## src/rtl/plb_dac_wavegen_pkg.sv

```systemverilog
// plb_dac_pkg: register map, mode encodings and field positions for the DAC waveform generator
package plb_dac_pkg;
  localparam int REG_CTRL = 0;
  localparam int REG_CONST = 1;
  localparam int REG_FIFO = 2;
  localparam int REG_STATUS = 3;
  localparam int REG_STEP = 4;
  typedef enum logic [1:0] {
    MODE_CONST = 2'b00,
    MODE_SAW = 2'b01,
    MODE_TRI = 2'b10,
    MODE_FIFO = 2'b11
  } mode_e;
  localparam int CTRL_EN = 0;
  localparam int CTRL_MODE = 1;
  localparam int CTRL_FMT = 3;
  localparam int CTRL_PWRDN = 4;
  localparam int CTRL_FCLR = 5;
  localparam int CTRL_DIV = 16;
  localparam int ST_EMPTY = 0;
  localparam int ST_FULL = 1;
  localparam int ST_UDF = 2;
  localparam int ST_OVF = 3;
  localparam int ST_LEVEL = 8;
  localparam logic [31:0] CTRL_RST = 32'h0000_0010;
  // FIFO_CLR is a strobe and never stored, so it is masked out with the unused bits
  localparam logic [31:0] CTRL_MASK = 32'hFFFF_001F;
  function automatic logic [31:0] be_merge(input logic [31:0] old, input logic [31:0] wd, input logic [3:0] be);
    for (int i = 0; i < 4; i++)
      if (be[i]) old[8*i +: 8] = wd[8*i +: 8];
    return old;
  endfunction
endpackage

```

## src/rtl/plb_dac_wavegen_if.sv

```systemverilog
// plb_dac_wavegen_if: IPIF register-slave bus between the PLB IPIF and the DAC user logic
interface plb_dac_wavegen_if #(parameter int C_NUM_REG = 6);
  logic [0:31] Bus2IP_Data;
  logic [0:3] Bus2IP_BE;
  logic [0:C_NUM_REG-1] Bus2IP_RdCE;
  logic [0:C_NUM_REG-1] Bus2IP_WrCE;
  logic [0:31] IP2Bus_Data;
  logic IP2Bus_RdAck;
  logic IP2Bus_WrAck;
  logic IP2Bus_Error;
  modport master (
    output Bus2IP_Data, Bus2IP_BE, Bus2IP_RdCE, Bus2IP_WrCE,
    input IP2Bus_Data, IP2Bus_RdAck, IP2Bus_WrAck, IP2Bus_Error
  );
  modport slave (
    input Bus2IP_Data, Bus2IP_BE, Bus2IP_RdCE, Bus2IP_WrCE,
    output IP2Bus_Data, IP2Bus_RdAck, IP2Bus_WrAck, IP2Bus_Error
  );
endinterface

```

## src/rtl/plb_dac_wavegen_fifo.sv

```systemverilog
// dac_sample_fifo: synchronous sample FIFO with clear, level and per-cycle overflow/underflow pulses
module dac_sample_fifo #(
  parameter int W = 10,
  parameter int DEPTH = 16,
  localparam int AW = $clog2(DEPTH)
) (
  input logic clk,
  input logic rst,
  input logic push,
  input logic pop,
  input logic clr,
  input logic [W-1:0] wdata,
  output logic [W-1:0] rdata,
  output logic full,
  output logic empty,
  output logic [AW:0] level,
  output logic ovf,
  output logic udf
);
  logic [W-1:0] mem [DEPTH];
  logic [AW-1:0] wp, rp;
  logic do_push, do_pop;
  assign empty = level == '0;
  assign full = level == (AW+1)'(DEPTH);
  assign do_pop = pop & ~empty;
  // a pop in the same cycle frees the slot, so a push into a full FIFO still lands
  assign do_push = push & (~full | do_pop);
  assign rdata = mem[rp];
  assign ovf = push & ~do_push & ~clr;
  assign udf = pop & empty;
  always_ff @(posedge clk)
    if (do_push && !clr) mem[wp] <= wdata;
  always_ff @(posedge clk) begin
    if (rst || clr) begin
      wp <= '0;
      rp <= '0;
      level <= '0;
    end else begin
      wp <= do_push ? wp + 1'b1 : wp;
      rp <= do_pop ? rp + 1'b1 : rp;
      level <= level + (AW+1)'(do_push) - (AW+1)'(do_pop);
    end
  end
endmodule

```

## src/rtl/plb_dac_wavegen.sv

```systemverilog
// plb_dac_wavegen: multi-channel PLB DAC waveform generator (const/saw/triangle/FIFO), round-robin onto one DAC bus
module plb_dac_wavegen import plb_dac_pkg::*; #(
  parameter int C_SLV_DWIDTH = 32,
  parameter int NUM_CH = 2,
  parameter int C_NUM_REG = 4 + NUM_CH,
  parameter int DAC_W = 10,
  parameter int PHASE_W = 16,
  parameter int FIFO_DEPTH = 16,
  localparam int CW = NUM_CH > 1 ? $clog2(NUM_CH) : 1,
  localparam int LW = $clog2(FIFO_DEPTH) + 1
) (
  input logic Bus2IP_Clk,
  input logic Bus2IP_Reset,
  plb_dac_wavegen_if.slave bus,
  output logic [0:DAC_W-1] IP2DAC_Data,
  output logic IP2DAC_DCLKIO,
  output logic [CW-1:0] IP2DAC_Chan,
  output logic [NUM_CH-1:0] IP2DAC_OpEn,
  output logic IP2DAC_PWRDN
);
  logic [31:0] wd, wd_be, ctrl, rd;
  logic [3:0] be;
  logic [DAC_W-1:0] cnst, head, smp, data;
  logic [PHASE_W-1:0] step [NUM_CH];
  logic [PHASE_W-1:0] phase [NUM_CH];
  logic [PHASE_W-1:0] ph_n;
  logic [15:0] div, d, h, cnt;
  logic [CW-1:0] slot;
  logic [LW-1:0] level;
  logic en, fmt, tick, fclr, push, pop, full, empty, ovf, udf, ovf_st, udf_st;
  mode_e mode;
  assign wd = bus.Bus2IP_Data;
  assign be = bus.Bus2IP_BE;
  assign wd_be = be_merge('0, wd, be);
  assign en = ctrl[CTRL_EN];
  assign mode = mode_e'(ctrl[CTRL_MODE +: 2]);
  assign fmt = ctrl[CTRL_FMT];
  assign div = ctrl[CTRL_DIV +: 16];
  assign d = div == '0 ? 16'd1 : div;
  assign h = 16'((17'(d) + 17'd1) >> 1);
  // >= rather than == so a DIV shrunk mid-period ticks at once instead of wrapping cnt
  assign tick = en && cnt >= d;
  assign fclr = bus.Bus2IP_WrCE[REG_CTRL] && be[0] && wd[CTRL_FCLR];
  assign push = bus.Bus2IP_WrCE[REG_FIFO];
  assign pop = tick && mode == MODE_FIFO;
  assign ph_n = phase[slot] + step[slot];
  dac_sample_fifo #(.W(DAC_W), .DEPTH(FIFO_DEPTH)) u_fifo (
    .clk(Bus2IP_Clk), .rst(Bus2IP_Reset), .push(push), .pop(pop), .clr(fclr),
    .wdata(wd_be[DAC_W-1:0]), .rdata(head), .full(full), .empty(empty),
    .level(level), .ovf(ovf), .udf(udf)
  );
  always_comb begin
    smp = mode == MODE_CONST ? cnst :
          mode == MODE_SAW ? ph_n[PHASE_W-1 -: DAC_W] :
          mode == MODE_TRI ? (ph_n[PHASE_W-1] ? ~ph_n[PHASE_W-2 -: DAC_W] : ph_n[PHASE_W-2 -: DAC_W]) : head;
    smp[DAC_W-1] = smp[DAC_W-1] ^ fmt;
  end
  always_ff @(posedge Bus2IP_Clk) begin
    if (Bus2IP_Reset) begin
      ctrl <= CTRL_RST;
      cnst <= '0;
      ovf_st <= 1'b0;
      udf_st <= 1'b0;
      for (int c = 0; c < NUM_CH; c++) step[c] <= '0;
    end else begin
      ctrl <= bus.Bus2IP_WrCE[REG_CTRL] ? be_merge(ctrl, wd, be) & CTRL_MASK : ctrl;
      cnst <= bus.Bus2IP_WrCE[REG_CONST] ? DAC_W'(be_merge(32'(cnst), wd, be)) : cnst;
      for (int k = REG_STEP; k < C_NUM_REG; k++)
        if (bus.Bus2IP_WrCE[k]) step[k-REG_STEP] <= PHASE_W'(be_merge(32'(step[k-REG_STEP]), wd, be));
      ovf_st <= ovf | (ovf_st & ~(bus.Bus2IP_WrCE[REG_STATUS] & be[0] & wd[ST_OVF]));
      udf_st <= udf | (udf_st & ~(bus.Bus2IP_WrCE[REG_STATUS] & be[0] & wd[ST_UDF]));
    end
  end
  always_ff @(posedge Bus2IP_Clk) begin
    if (Bus2IP_Reset || !en) begin
      cnt <= '0;
      slot <= '0;
      IP2DAC_Chan <= '0;
      data <= '0;
      IP2DAC_DCLKIO <= 1'b0;
      for (int c = 0; c < NUM_CH; c++) phase[c] <= '0;
    end else begin
      cnt <= tick ? '0 : cnt + 16'd1;
      IP2DAC_DCLKIO <= !tick && cnt + 16'd1 >= h;
      if (tick) begin
        IP2DAC_Chan <= slot;
        slot <= slot == CW'(NUM_CH - 1) ? '0 : slot + 1'b1;
        phase[slot] <= ph_n;
        // an empty FIFO leaves the previous sample on the bus
        if (!(pop && empty)) data <= smp;
      end
    end
  end
  always_comb begin
    rd = '0;
    rd |= bus.Bus2IP_RdCE[REG_CTRL] ? ctrl : '0;
    rd |= bus.Bus2IP_RdCE[REG_CONST] ? 32'(cnst) : '0;
    rd |= bus.Bus2IP_RdCE[REG_FIFO] ? 32'(level) : '0;
    rd |= bus.Bus2IP_RdCE[REG_STATUS] ? {16'd0, 8'(level), 4'd0, ovf_st, udf_st, full, empty} : '0;
    for (int k = REG_STEP; k < C_NUM_REG; k++)
      rd |= bus.Bus2IP_RdCE[k] ? 32'(step[k-REG_STEP]) : '0;
  end
  assign bus.IP2Bus_Data = rd;
  assign bus.IP2Bus_RdAck = |bus.Bus2IP_RdCE;
  assign bus.IP2Bus_WrAck = |bus.Bus2IP_WrCE;
  assign bus.IP2Bus_Error = 1'b0;
  assign IP2DAC_Data = data;
  assign IP2DAC_OpEn = {NUM_CH{en}};
  assign IP2DAC_PWRDN = ctrl[CTRL_PWRDN];
endmodule

```

## src/flat_wrapper.sv

```systemverilog
// flat-port wrapper written by rule: the top's interface ports become plain ports
module plb_dac_wavegen_flat import plb_dac_pkg::*;
#(
  parameter int C_SLV_DWIDTH = 32,
  parameter int NUM_CH = 2,
  parameter int C_NUM_REG = 4 + NUM_CH,
  parameter int DAC_W = 10,
  parameter int PHASE_W = 16,
  parameter int FIFO_DEPTH = 16,
  localparam int CW = NUM_CH > 1 ? $clog2(NUM_CH) : 1,
  localparam int LW = $clog2(FIFO_DEPTH) + 1
)
  (Bus2IP_Clk, Bus2IP_Reset, IP2DAC_Data, IP2DAC_DCLKIO, IP2DAC_Chan, IP2DAC_OpEn, IP2DAC_PWRDN, bus_Bus2IP_Data, bus_Bus2IP_BE, bus_Bus2IP_RdCE, bus_Bus2IP_WrCE, bus_IP2Bus_Data, bus_IP2Bus_RdAck, bus_IP2Bus_WrAck, bus_IP2Bus_Error);
  plb_dac_wavegen_if #(.C_NUM_REG(C_NUM_REG)) bus_i ();
  input logic Bus2IP_Clk;
  input logic Bus2IP_Reset;
  output logic [0:DAC_W-1] IP2DAC_Data;
  output logic IP2DAC_DCLKIO;
  output logic [CW-1:0] IP2DAC_Chan;
  output logic [NUM_CH-1:0] IP2DAC_OpEn;
  output logic IP2DAC_PWRDN;
  input wire logic [$bits(bus_i.Bus2IP_Data)-1:0] bus_Bus2IP_Data;
  input wire logic [$bits(bus_i.Bus2IP_BE)-1:0] bus_Bus2IP_BE;
  input wire logic [$bits(bus_i.Bus2IP_RdCE)-1:0] bus_Bus2IP_RdCE;
  input wire logic [$bits(bus_i.Bus2IP_WrCE)-1:0] bus_Bus2IP_WrCE;
  output wire logic [$bits(bus_i.IP2Bus_Data)-1:0] bus_IP2Bus_Data;
  output wire logic [$bits(bus_i.IP2Bus_RdAck)-1:0] bus_IP2Bus_RdAck;
  output wire logic [$bits(bus_i.IP2Bus_WrAck)-1:0] bus_IP2Bus_WrAck;
  output wire logic [$bits(bus_i.IP2Bus_Error)-1:0] bus_IP2Bus_Error;
  assign bus_i.Bus2IP_Data = bus_Bus2IP_Data;
  assign bus_i.Bus2IP_BE = bus_Bus2IP_BE;
  assign bus_i.Bus2IP_RdCE = bus_Bus2IP_RdCE;
  assign bus_i.Bus2IP_WrCE = bus_Bus2IP_WrCE;
  assign bus_IP2Bus_Data = bus_i.IP2Bus_Data;
  assign bus_IP2Bus_RdAck = bus_i.IP2Bus_RdAck;
  assign bus_IP2Bus_WrAck = bus_i.IP2Bus_WrAck;
  assign bus_IP2Bus_Error = bus_i.IP2Bus_Error;
  plb_dac_wavegen #(.C_SLV_DWIDTH(C_SLV_DWIDTH), .NUM_CH(NUM_CH), .C_NUM_REG(C_NUM_REG), .DAC_W(DAC_W), .PHASE_W(PHASE_W), .FIFO_DEPTH(FIFO_DEPTH)) u_core (.Bus2IP_Clk(Bus2IP_Clk), .Bus2IP_Reset(Bus2IP_Reset), .bus(bus_i), .IP2DAC_Data(IP2DAC_Data), .IP2DAC_DCLKIO(IP2DAC_DCLKIO), .IP2DAC_Chan(IP2DAC_Chan), .IP2DAC_OpEn(IP2DAC_OpEn), .IP2DAC_PWRDN(IP2DAC_PWRDN));
endmodule
```

## config.mk

```make
export PLATFORM = asap7
export DESIGN_NAME = plb_dac_wavegen_flat
export DESIGN_NICKNAME = d
export VERILOG_FILES = /design/src/rtl/plb_dac_wavegen_pkg.sv /design/src/rtl/plb_dac_wavegen_if.sv /design/src/rtl/plb_dac_wavegen_fifo.sv /design/src/rtl/plb_dac_wavegen.sv /design/src/flat_wrapper.sv
export SDC_FILE = /design/constraint.sdc
export NUM_CORES = 1
export LEC_CHECK = 0
export BUFFER_PORTS_ARGS = -buffer_cell BUFx2_ASAP7_75t_R
export CORE_ASPECT_RATIO = 0.8
export CORE_MARGIN = 1
export CORE_UTILIZATION = 50
export CORNER = TC
export DETAILED_ROUTE_END_ITERATION = 7
export PLACE_DENSITY = 0.7
export SLEW_MARGIN = 20
export SYNTH_ARGS = -nofsm -noshare
export SYNTH_HDL_FRONTEND = slang
export SYNTH_SLANG_ARGS = --single-unit
```

## constraint.sdc

```tcl
# times in ps, capacitances in fF
create_clock -name Bus2IP_Clk -period 1450 [get_ports Bus2IP_Clk]
set_input_delay 72.5 -clock Bus2IP_Clk [delete_from_list [all_inputs] [get_ports Bus2IP_Clk]]
set_output_delay 72.5 -clock Bus2IP_Clk [all_outputs]
set_load 5 [all_outputs]
```

Word-level counts from Yosys, hierarchy flattened
Memory sizes are Yosys's and may differ from the RTL's. A register that Yosys moved wholly into a read port is not among the register bits.
Cells that the tools add are included.
W data, S select, Z words.

cells by class
  $add $sub $neg = 8
  $lt $le $gt $ge = 2
  eq/ne operators = 4
  muxes and demuxes = 52
  bitwise gates (word level) = 29
  reductions and logical operators = 25

operators by type and width
  cell                     number
  $or A32 B32 Y32          5
  $mux W8                  13
  $mux W16                 6
  $mux W10                 5
  $ge A16 B16 Y1           2
  $mux W32                 1
  $mux W1                  22
  $add A16 B1 Y17 const B  1
  $add A16 B1 Y16 const B  1
  $add A16 B16 Y16         1
  $logic_not A16 Y1        1
  $reduce_or A16 Y1        1
  $mux W13                 1
  $reduce_and A2 Y1        6
  $reduce_or A6 Y1         2
  $and A1 B1 Y1            10
  $not A10 Y10             1
  $add A4 B1 Y4 const B    2
  $mux W4                  2
  $logic_and A1 B1 Y1      7
  $not A1 Y1               7
  $add A5 B1 Y5            1
  $eq A5 B5 Y1 const B     1
  $logic_not A5 Y1         1
  other kinds (12)         20

storage, ports and cells
  flip-flop bits (word level) = 75
  bits in writable memories = 224
  output and inout port bits = 50
  memories kept = 3

memories
  name               words  width  read ports  clocked after Yosys merged registers in  wr ports  RTL line                    text
  u_core.u_fifo.mem  16     10     1           1                                        1         plb_dac_wavegen_fifo.sv:20  logic [W-1:0] mem [DEPTH];
  u_core.phase       2      16     1           1                                        2         plb_dac_wavegen.sv:25       logic [PHASE_W-1:0] phase [NUM_CH];
  u_core.step        2      16     3           1                                        2         plb_dac_wavegen.sv:24       logic [PHASE_W-1:0] step [NUM_CH];

Logic depth before layout (Yosys ltp)
  depth after elaboration = 12
  gate-level depth with buffers = 21
  depth with buffers taken out = 18

Cells and area by module
A second synthesis with hierarchy kept.

second synthesis, totals
  cells, all modules = 2030
  area, all modules = 254.698 sq um

modules (own cells, without submodules)
  module           times used  cells each  area each (sq um)  seq. area each (sq um)
  plb_dac_wavegen  1           1053        131.337            37.033
  dac_sample_fifo  1           977         123.361            51.613

Worst setup path after synthesis
Ideal clock, no wire load.

  kind = register to register
  from = register (tool-made name)
  to = register u_core.data[9], in the netlist u_core.IP2DAC_Data[0]
  setup time = 20.0 ps
  arrival = 633.0 ps
  required time = 1430.0 ps
  slack = 797.0 ps
  cell stages (with the launch flop) = 22
  clock period less this slack = 653.0 ps
  path through = DFFHQNx1 > BUFx2 > BUFx2 > BUFx2 > AND2x2 > AOI21x1 > FAx1 > INVx1 > FAx1 > INVx1 > FAx1 > INVx1 > FAx1 > MAJx2 > AO21x1 > AO211x2 > AO21x1 > AND3x1 > BUFx3 > OA222x2 > AND3x1 > OA31x2

RTL lines
  what                    RTL line               text
  end signal: assignment  plb_dac_wavegen.sv:90  if (!(pop && empty)) data <= smp;
  end: declaration        plb_dac_wavegen.sv:23  logic [DAC_W-1:0] cnst, head, smp, data;

==> impl_metrics.py <==
metrics = {
    "route": {
        "m4WireLength_um": 569,
        "dr.pass1.iters": 5,
        "dr_wl_m3_um": 2600,
        "drtIter0Drc": 437,
        "wire_per_inst_um": 2.67,
        "wl_um": 5650,
        "vias_per_cell": 8.38,
        "drc": 0,
        "wl_m2_um": 2370,
        "vias": 17700,
        "postRouteAntennaNets": 0,
    },
    "timing": {
        "min_period_ps": 725,
        "fin_crit_sh_pct": 50.0,
        "maxSlewViolCount": 0,
        "worst_slew_pin_slew_ps": 243,
        "finalClockSkew_ps": 9.92,
        "max_slew_margin_pct": 24.1,
        "rsz0062_at_grt": "no",
        "hold_viol": 0,
        "max_freq_ghz": 1.38,
        "final.setup.tns_ps": 0,
        "setup_viol": 0,
    },
    "place": {
        "io_buffers": 98,
        "dpl.hpwl_um": 4010,
        "gp_congestion": 0.575,
        "placed_area_um2": 251,
    },
    "synth": {
        "yosysTopAreaCellShare_pct": 35.5,
        "yosys.area.top_type": "DFFHQNx1",
        "synth_area_leaders": "DFFHQNx1 36%, NAND2x1 9.2%, OA211x2 6.9%",
        "synth_top_flop_cell": "DFFHQNx1",
        "async_flop_share_pct": 0,
        "synth_fp_nets": 2030,
        "ys_types": 43,
        "yosysMostFrequentCell": "DFFHQNx1",
        "syn_area_um2": 250,
        "synth_area_per_cell_um2": 0.126,
        "ys_seq_area_share_pct": 35.5,
        "ys_seq_elements": 304,
        "syn_inst": 1975,
        "synth_common_cells": "304 x DFFHQNx1, 262 x NAND2x1, 190 x INVx1",
        "ys.warnings.count": 1,
    },
    "layout": {
        "postLayoutCellArea_um2": 258,
        "nNetsFinal": 2012,
        "diodes": 0,
        "drive_above_1_share_pct": 34.4,
        "multi_input_area_um2": 142,
        "fillers": 2493,
        "area_growth_pct": 3.43,
        "ff_latch_area_um2": 88.7,
    },
    "power": {
        "peakVddDrop_mv": 1.11,
        "p_leak_uw": 0.233,
        "cellPowerDensity_nw_per_um2": 2330,
    },
    "setup_path": {
        "end_kind": "flip-flop",
        "cp_slowest_cell": "AND3x1",
        "cp_max_fo": 44,
        "crit_buf_inv": 6,
        "cp.required_ps": 1521,
        "critPathTopFamily": "buffers and inverters",
        "reg2reg_setup_slack_ps": 725,
        "critPathKind": "flip-flop to flip-flop",
        "max_stage_delay_ps": 74,
        "r2r_cells": 20,
        "crit_chain": "BUFx3 > INVx1 > BUFx3 > OR3x1 > NAND2x1 > FAx1 > INVx1 > FAx1 > INVx1 > FAx1 > INVx1 > FAx1 > MAJx2 > AO21x1 > AO211x2 > AO21x1 > AND3x1 > OA222x2 > AND3x1 > OA31x2",
        "arrival_ps": 796,
        "start_kind": "flip-flop",
        "cp.depth": 20,
    },
    "floorplanning": {
        "rows": 73,
        "initial_core_util_pct": 50.8,
        "io_pins": 100,
        "die_area_um2": 593,
        "die_h_um": 22.0,
        "dieWidth_um": 27.0,
        "core_um2": 492,
    },
    "grt": {
        "grt_max_degree": 65,
        "grt_pass1_wl_um": 8530,
        "gr-total-overflow": 0,
        "grt_pass1_vias": 15500,
        "grt_usage_pct": 11.1,
    },
    "clock_tree": {
        "holdBufCountCts": 0,
        "cts.sinks": 304,
        "root_buffer": "BUFx8",
        "clk_pin_slew_ps": 19,
        "cts_tree": "done",
        "cts_resized": 0,
        "cts_setup_buffers": 0,
        "cts_buffers": 18,
        "h-tree-depth": 1,
        "clock_path_buffers": 3,
        "clock_latency_ps": 90,
    },
    "hold_path": {
        "whs_path_depth": 2,
        "min_path_type": "primary input to flip-flop",
    },
    "outcome": {
        "outcome": "finished clean",
    },
    "flow_run": {
        "maxCapViolations": 0,
    },
}
## per-stage QoR
step                      cells  util [%]  setup WS (ps)  hold WS, ps  total power, µW
final                      2115      52.5            725         13.4              603
after global placement     2081      51.0            742         51.6              421
after global routing       2115      52.5            706         9.63              617
after detailed placement   2083      51.0            740         52.1              422
after CTS                  2115      52.5            739         10.3              604
after floorplan            1975         -            797         50.0              406
## final timing paths
kind                        from                    end
max reg2reg            flip-flop  u_core.IP2DAC_Data[0]
max                    flip-flop  u_core.IP2DAC_Data[0]
min          bus_Bus2IP_Data[16]        u_core.ctrl[16]
min reg2reg   u_core.phase[0][5]     u_core.phase[0][5]
## flip-flops by register name, summed over array words and instances (netlist names), named ones only
| signal | count |
|---|---|
| u_core.u_fifo.level | 5 |
| u_core.IP2DAC_Chan | 1 |
| u_core.udf_st | 1 |
| u_core.u_fifo.wp | 4 |
| u_core.ovf_st | 1 |
| u_core.u_fifo.mem | 160 |
| u_core.IP2DAC_Data | 10 |
| u_core.phase | 32 |
| u_core.slot | 1 |
| u_core.u_fifo.rp | 4 |
| u_core.cnst | 10 |
| u_core.IP2DAC_DCLKIO | 1 |
| u_core.ctrl | 21 |
| u_core.cnt | 16 |
| u_core.step | 32 |
## layout by cell type, fill, tap and decap left out, drive strengths merged, types with 49 or more instances in the layout
cell / n
DFFHQN: 304
NAND2: 266
INV: 193
OA211: 147
BUF: 135
AO21: 131
OA21: 122
AND2: 113
AND3: 95
OR3: 71
NOR2: 55
XNOR2: 49
## worst reg2reg max path, stage delays in order (launching register included)
cell	delay, ps
DFFHQNx1	49
BUFx3	48
INVx1	41
BUFx3	52
OR3x1	39
NAND2x1	13
FAx1	23
INVx1	18
FAx1	23
INVx1	17
FAx1	23
INVx1	21
FAx1	34
MAJx2	35
AO21x1	24
AO211x2	40
AO21x1	25
AND3x1	74
OA222x2	54
AND3x1	27
OA31x2	27
## final cells by class
cell class | count | share of cell area [%]
multi-input cells | 1335 | 54.8
flip-flops and latches | 304 | 34.3
inverters | 190 | 3.22
repair buffers | 107 | 3.12
clock buffers | 28 | 2.64
well taps | 146 | 1.65
clock inverters | 4 | 0.220
tie cells | 1 | 0.0169
## power breakdown
part / total, µW / internal (µW) / switching [µW]
clock: 189 / 98.4 / 90.1
combinational: 115 / 62.8 / 52.4
sequential: 299 / 280 / 19.0
## logic make-up after synthesis
kind of cell    synth area share (%)
fa+ha+maj                      0.829
other cells                   0.0175
compound gates                  27.5
buf+inv                         7.80
xor+xnor                        4.56
simple gates                    23.8
flops                           35.5
## layer usage
metal | vias to the layer above | part of all wire, % | track usage [%]
M7 | - | 0 | 0
M4 | 133 | 10 | 2.52
M2 | 9847 | 42 | 28.6
M6 | 0 | 0.035 | 0
M1 | 6713 | - | -
M5 | 3 | 1.9 | 1.53
M3 | 1026 | 46 | 21.4
Power figures use the tool's default switching activity.
